[config.mk]
export PLATFORM = ihp-sg13g2
export DESIGN_NAME = inst_sram_loader
export DESIGN_NICKNAME = d
export VERILOG_FILES = /design/src/rtl/inst_sram_loader.sv
export SDC_FILE = /design/constraint.sdc
export NUM_CORES = 1
export LEC_CHECK = 0
export ABC_AREA = 1
export BUFFER_PORTS_ARGS = -buffer_cell sg13g2_buf_2
export CORE_ASPECT_RATIO = 0.9
export CORE_MARGIN = 20
export CORE_UTILIZATION = 49
export DETAILED_ROUTE_END_ITERATION = 8
export PLACE_DENSITY = 0.87
export SLEW_MARGIN = 0
export SYNTH_ARGS = -nofsm -noshare
export SYNTH_HDL_FRONTEND = slang
export SYNTH_SLANG_ARGS = --single-unit
export TNS_END_PERCENT = 10
[constraint.sdc]
create_clock -name clk -period 1.4 [get_ports clk]
set_input_delay 0.14 -clock clk [delete_from_list [all_inputs] [get_ports clk]]
set_output_delay 0.14 -clock clk [all_outputs]
set_load 0.05 [all_outputs]
[src/rtl/inst_sram_loader.sv]
// inst_sram_loader: boot-time loader streaming program words into instruction SRAM, then releasing the CPU
//   in:  clk, reset (sync, active-high), start pulse, load_valid/load_data/load_last stream
//   out: load_ready, inst_sram_wen/waddr/wdata write port, inst_sram_en_toif, cpu_reset,
//        busy (LOAD/DRAIN), done (RUN), err_overflow (sticky), word_count
module inst_sram_loader #(
  parameter logic [63:0] BASE_ADDR = 64'd1,
  parameter int MAX_WORDS = 1024,
  parameter int RELEASE_DELAY = 2,
  localparam int CW = $clog2(MAX_WORDS + 1),
  localparam int DW = $clog2(RELEASE_DELAY + 1)
) (
  input  logic          clk,
  input  logic          reset,
  input  logic          start,
  input  logic          load_valid,
  input  logic [31:0]   load_data,
  input  logic          load_last,
  output logic          load_ready,
  output logic          inst_sram_wen,
  output logic [63:0]   inst_sram_waddr,
  output logic [31:0]   inst_sram_wdata,
  output logic          inst_sram_en_toif,
  output logic          cpu_reset,
  output logic          busy,
  output logic          done,
  output logic          err_overflow,
  output logic [CW-1:0] word_count
);
  typedef enum logic [1:0] {IDLE, LOAD, DRAIN, RUN} state_e;
  state_e state_q;
  logic [DW-1:0] dly_q;
  logic accept;
  logic [CW-1:0] wc_inc;
  assign accept = load_valid & load_ready;
  assign wc_inc = word_count + 1'b1;
  always_ff @(posedge clk) begin
    if (reset) begin
      state_q           <= IDLE;
      dly_q             <= '0;
      load_ready        <= 1'b0;
      inst_sram_wen     <= 1'b0;
      inst_sram_waddr   <= BASE_ADDR;
      inst_sram_wdata   <= '0;
      inst_sram_en_toif <= 1'b0;
      cpu_reset         <= 1'b1;
      busy              <= 1'b0;
      done              <= 1'b0;
      err_overflow      <= 1'b0;
      word_count        <= '0;
    end else begin
      inst_sram_wen <= 1'b0;
      case (state_q)
        IDLE, RUN: if (start) begin
          state_q           <= LOAD;
          word_count        <= '0;
          err_overflow      <= 1'b0;
          load_ready        <= 1'b1;
          cpu_reset         <= 1'b1;
          inst_sram_en_toif <= 1'b0;
          busy              <= 1'b1;
          done              <= 1'b0;
        end
        LOAD: if (accept) begin
          inst_sram_wen   <= 1'b1;
          inst_sram_waddr <= BASE_ADDR + 64'(word_count);
          inst_sram_wdata <= load_data;
          word_count      <= wc_inc;
          if (load_last) begin
            state_q    <= DRAIN;
            load_ready <= 1'b0;
            dly_q      <= '0;
          end else if (wc_inc == CW'(MAX_WORDS)) begin
            // capacity exhausted without a last word: abort, CPU stays in reset
            state_q      <= IDLE;
            load_ready   <= 1'b0;
            err_overflow <= 1'b1;
            busy         <= 1'b0;
          end
        end
        DRAIN: if (dly_q == DW'(RELEASE_DELAY)) begin
          // first DRAIN cycle is the final write itself, so RELEASE_DELAY idle cycles follow it
          state_q           <= RUN;
          cpu_reset         <= 1'b0;
          inst_sram_en_toif <= 1'b1;
          busy              <= 1'b0;
          done              <= 1'b1;
        end else dly_q <= dly_q + 1'b1;
      endcase
    end
  end
endmodule

==> results of run 1 <==
## layout make-up
type,count,share of cell area [%]
Sequential cell,65,39.3
Timing Repair Buffer,165,21.0
Multi-Input combinational cell,176,19.7
Tie cell,117,10.5
Clock buffer,17,4.83
Inverter,55,3.71
Clock inverter,15,1.01
## synthesized netlist by cell type
library cell | n | share of area [%]
buf_1 | 67 | 8.7
dfrbpq_1 | 65 | 57
a21oi_1 | 56 | 9.1
inv_1 | 54 | 5.3
o21ai_1 | 45 | 7.3
nand2_1 | 25 | 3.2
nor2_1 | 17 | 2.2
nand3_1 | 7 | 1.1
a22oi_1 | 6 | 1.2
xnor2_1 | 5 | 1.3
nor3_1 | 3 | 0.49
a21o_1 | 2 | 0.45
nand2b_1 | 2 | 0.32
nor3_2 | 2 | 0.58
or2_2 | 2 | 0.39
a221oi_1 | 1 | 0.26
and2_1 | 1 | 0.16
buf_2 | 1 | 0.16
inv_2 | 1 | 0.13
nand2_2 | 1 | 0.19
nand4_1 | 1 | 0.19
tiehi | 1 | 0.13
tielo | 1 | 0.13
## metal layers
metal   track usage, %  vias up
Metal4               0        0
Metal2            23.5     1231
Metal1               -     1547
Metal3            12.1       39
Metal5               0        -
## per-stage QoR
step | utilization, % | power [W] | std cells
after floorplan | - | 0.00325 | 481
after global placement | 64.3 | 0.00339 | 545
after detailed placement | 64.3 | 0.00341 | 545
after CTS | 73.5 | 0.00491 | 610
after global routing | 73.5 | 0.00506 | 610
final | 73.5 | 0.00489 | 610
## kinds of logic (layout without fill, tap and decap cells)
| group | Yosys count | in the layout | share of synthesized area [%] |
|---|---|---|---|
| buf+inv | 123 | 252 | 14.3 |
| compound gates | 110 | 110 | 18.3 |
| flops | 65 | 65 | 57.0 |
| simple gates | 61 | 61 | 8.93 |
| xor+xnor | 5 | 5 | 1.30 |
| other cells | 2 | 117 | 0.260 |
## worst reg2reg max path, delay by kind of cell (launching register included)
family | cells | stage delay [ps]
buf+inv | 5 | 530
flops | 1 | 190
simple gates | 2 | 260
compound gates | 2 | 190
## state kept, by name (all words and copies together) (netlist names)
signal / flops
state_q: 2
inst_sram_wdata: 32
word_count: 11
err_overflow: 1
inst_sram_waddr: 12
cpu_reset: 1
done: 1
dly_q: 2
load_ready: 1
inst_sram_wen: 1
busy: 1
## worst max-delay path by stage
| stage | to | cells past startpoint |
|---|---|---|
| floorplan | busy | 9 |
| CTS | inst_sram_wdata[30] | 9 |
| global placement | inst_sram_wdata[28] | 9 |
| global route | state_q[1] | 9 |
| detailed placement | inst_sram_wdata[28] | 9 |
| finish | inst_sram_wdata[7] | 9 |
## repair_timing
| item | 4_1_cts | 5_1_grt |
|---|---|---|
| hold buffers | 33 | 0 |
| endpoints found under the setup margin | 0 | 19 |
| endpoints found under the hold margin | 33 | 0 |
| resized for setup | 0 | 1 |
| setup buffers | 0 | 0 |
## power by group
group / internal, W / switching, W
logic: 0.000213 / 0.000533
clock network: 0.000891 / 0.000537
registers: 0.00267 / 0.0000496
==> out/qor.yml, run 1 <==
run_status: "complete, but fails checks"
violations: "max-fanout violations"
syn_avg_cell_area_sq_um: 15.3
crit_type: "reg2reg"
ys_seq_area_share_pct: 57.0
layout_common_cells: "101 x buf_2, 69 x inv_1, 65 x tiehi"
dpl-instance-area_sq_mm: 0.00710
maxSlewHeadroom_pct: 92.7
synthCells: 366
seq_area_sq_mm: 0.00319
die_area_sq_mm: 0.0216
htree_levels: 4
initial_core_util_pct: 50.6
firstDrtPassIters: 4
hold_violations: 0
clk_pin_slew_ps: 30
rrSetupSlack_ps: 100
antenna_found_initial: 0
final_common_cell: "buf_2"
worst_pin_slew_ps: 183
min_to: "dly_q[0]"
synth_warnings: 1
synth-seq-cells: 65
nWellTaps: 0
grt_pass1_wl_microns: 20200
syn_area_sq_mm: 0.00559
area_delta_synth_final_pct: 45.2
worstPathCellList: "inv_1, nor2_2, inv_1, nor2_1, buf_4, buf_8, buf_1, o21ai_1, a21oi_1"
hold_path_class: "in2reg"
vias: 2817
port_buffers: 98
crit_required_ps: 1590
route.metal3.wl_microns: 5350
hp-start: "load_last"
reg2regPathDepth: 9
setup_viol: 0
min_path_cells: 3
clk_latency_ps: 320
crit_arrival_ps: 1490
crit_slowest_cell: "dfrbpq_1"
num_antenna_cells: 0
gp_congestion: 0.559
grt-ovfl-total: 0
cts-root-buf: "buf_4"
period_share_pct: 92.6
synth.distinct_cells: 23
start_kind: "flop"
tritoncts: "built"
rr_startpoint: "state_q[0]"
r2r-end: "inst_sram_wdata[7]"
drtAntennaViolNets: 0
nets: 634
ios: 151
cts_buffers: 17
cpMostUsedCell: "inv_1"
cts_sinks: 65
min_period_ps: 1300
grt_pass1_vias: 2870
tns_ps: 0
whs_ps: 90.2
wl_per_cell_microns: 22.2
rsz0062_at_grt: "true"
core_area_sq_mm: 0.0110
drv_fanout: 1
peakVddDrop_mv: 4.70
final_cell_area_sq_mm: 0.00811
via_per_inst: 4.62
hpwlAfterDp_microns: 10800
multiInputGateArea_sq_mm: 0.00160
critPathMaxFanout: 8
grt_use_total_pct: 8.51
drive_above_1_share_pct: 21.3
max_stage_delay_ps: 190
cts_buffer_depth: 2
slew_viol_final: 0
critPathLaunch: "state_q[0]"
power_density_mw_per_mm2: 603
skew_ps: 2.28
fin_ws_ps: 103
dieHeight_microns: 141
nFillCells: 486
p_leak_nw: 242
wirelength_microns: 13500
drv_cap: 0
metal2Wirelength_microns: 8040
drt-initial-drc-count: 150
fp-row-count: 26
crit_family: "buffers and inverters"
drc_errors: 0
worst_setup_path_end_kind: "flop"
critPathBufInv: 5
die_x_microns: 153
dr.max_layer_used: "Metal4"
dr_wl_metal4_microns: 158
fmax_mhz: 771
grt_max_degree: 17
place_ws_ps: 73.0
Note: power is estimated with default switching activity, not from simulation.
==> run 2, diff against run 1 <==
--- a/config.mk
+++ b/config.mk
@@ -5,13 +5,12 @@
 export SDC_FILE = /design/constraint.sdc
 export NUM_CORES = 1
 export LEC_CHECK = 0
-export ABC_AREA = 1
 export BUFFER_PORTS_ARGS = -buffer_cell sg13g2_buf_2
 export CORE_ASPECT_RATIO = 0.9
 export CORE_MARGIN = 20
 export CORE_UTILIZATION = 49
 export DETAILED_ROUTE_END_ITERATION = 8
-export PLACE_DENSITY = 0.87
+export PLACE_DENSITY = 0.86
 export SLEW_MARGIN = 0
 export SYNTH_ARGS = -nofsm -noshare
 export SYNTH_HDL_FRONTEND = slang
==> out/qor.yml, run 2 <==
grt_pass1_wl_microns: 22300
synthSimpleGateAreaFrac_pct: 19.4
fp-row-count: 26
num_antenna_cells: 0
tns_ps: 0
worst_pin_slew_ps: 426
drt-initial-drc-count: 170
critPathMaxFanout: 8
violations: "max-fanout violations"
synth-xor-area-share_pct: 2.46
grt.busiest_layer: "Metal2"
min_path_cells: 3
dieHeight_microns: 144
area_delta_synth_final_pct: 40.6
drtAntennaViolNets: 0
ys_seq_area_share_pct: 53.9
vias: 3110
run_status: "complete, but fails checks"
cts_sinks: 65
synth.most_common_cell: "nand2_1"
ios: 151
synth_comb_area_leader: "simple AND/OR/NAND/NOR gates"
synth-seq-cells: 65
core_area_sq_mm: 0.0113
nWellTaps: 0
htree_levels: 4
start_kind: "flop"
firstDrtPassIters: 4
skew_ps: 3.90
grt_max_degree: 17
clk_latency_ps: 330
grtUsagemetal4_pct: 0.0797
initial_core_util_pct: 52.2
cts-root-buf: "buf_4"
reg2regPathDepth: 6
tritoncts: "built"
die_area_sq_mm: 0.0225
clk_pin_slew_ps: 40
final_common_cell: "buf_2"
yosysTopAreaCell: "dfrbpq_1"
nets: 642
place_ws_ps: 220
die_x_microns: 156
grt_use_total_pct: 8.94
via_per_inst: 5.03
crit_required_ps: 1600
nFillCells: 528
cts_buffer_depth: 2
crit_type: "reg2reg"
p_leak_nw: 238
drive_above_1_share_pct: 19.3
synth_mux_area_share_pct: 0
wirelength_microns: 14700
setup_viol: 0
hold_violations: 0
crit_arrival_ps: 1440
postCtsSetupBuffers: 0
yosys-top-cells-count: "85 x nand2_1, 65 x dfrbpq_1, 63 x buf_1"
wl_per_cell_microns: 23.8
grtUsagemetal2_pct: 24.7
layout_common_cells: "99 x buf_2, 85 x nand2_1, 65 x dfrbpq_1, 65 x tiehi, 55 x a21oi_1"
period_share_pct: 88.5
hold_path_class: "in2reg"
slew_viol_final: 0
drc_errors: 0
maxSlewHeadroom_pct: 83.0
port_buffers: 98
ys_top_cells_by_area: "dfrbpq_1 54%, nand2_1 10%, a21oi_1 8.4%"
hpwlAfterDp_microns: 11200
peakVddDrop_mv: 9.72
synth.distinct_cells: 33
top_regs: "inst_sram_wdata (32), inst_sram_waddr (12), word_count (11)"
gp_congestion: 0.564
rsz0062_at_grt: "false"
grt_use_metal3_pct: 12.3
synth_top_area_share_pct: 53.9
grt-ovfl-total: 0
synthFlopType: "dfrbpq_1"
power_density_mw_per_mm2: 546
synth_compound_area_share_pct: 13.6
fmax_mhz: 807
drv_fanout: 1
regMostFlops: "inst_sram_wdata"
grt_pass1_vias: 3096
synthCells: 379
fin_ws_ps: 161
cts_buffers: 17
syn_avg_cell_area_sq_um: 15.6
drv_cap: 0
synth_warnings: 1
largest_reg_flops: 32
min_period_ps: 1240
syn_area_sq_mm: 0.00591
worst_setup_path_end_kind: "flop"
antenna_found_initial: 0
## run 2: cell families after synthesis
group | Yosys count
flip-flops | 65
AND/OR/NAND/NOR | 138
other | 2
buffers and inverters | 80
AO/OA/AOI/OAI | 84
XOR/XNOR | 10
## run 2: power breakdown
group          internal, W  switching (W)
Sequential         0.00257      0.0000212
Clock             0.000892       0.000555
Combinational     0.000143       0.000361
## run 2: what timing repair did
action	4_1_cts	5_1_grt
setup endpoints to repair	0	0
endpoints found under the hold margin	32	0
gates resized for setup	0	0
hold buffers	32	0
## run 2: final cells by class
| cell class | count | area [sq um] | share of cell area, % |
|---|---|---|---|
| clock inverters | 15 | 81.6 | 0.983 |
| flip-flops and latches | 65 | 3180 | 38.3 |
| inverters | 8 | 43.5 | 0.524 |
| clock buffers | 17 | 392 | 4.72 |
| repair buffers | 164 | 1660 | 20.0 |
| tie cells | 117 | 849 | 10.2 |
| multi-input cells | 232 | 2100 | 25.2 |
## run 2: critical path, cell delays in order, from the launching register on
cell and delay [ps]:
dfrbpq_1 270, nand2b_2 140, nor2_2 100, buf_1 180
buf_1 210, nand2_1 110, a21oi_1 100
## run 2: final timing paths
kind	startpoint	endpoint	slack [ps]
max	state_q[0]	inst_sram_waddr[4]	160
min	load_last	state_q[1]	60
max reg2reg	state_q[0]	inst_sram_waddr[4]	160
min reg2reg	inst_sram_waddr[11]	inst_sram_waddr[11]	290
## run 2: layer usage
| metal | vias up | wire [microns] | part of all wire [%] |
|---|---|---|---|
| Metal1 | 1623 | - | - |
| Metal5 | - | 0 | 0 |
| Metal4 | 0 | 612 | 4.2 |
| Metal3 | 98 | 5870 | 40 |
| Metal2 | 1389 | 8250 | 56 |
## run 2: metrics by stage
step | hold slack (ps) | utilization, % | area (sq um) | total power (W) | std cells
after floorplan | 246 | - | 6740 | 0.00296 | 494
after global placement | 281 | 64.6 | 7310 | 0.00303 | 554
after detailed placement | 282 | 64.6 | 7310 | 0.00304 | 554
after CTS | 50.1 | 73.4 | 8310 | 0.00453 | 618
after global routing | 46.3 | 73.4 | 8310 | 0.00468 | 618
final | 57.7 | 73.4 | 8310 | 0.00454 | 618
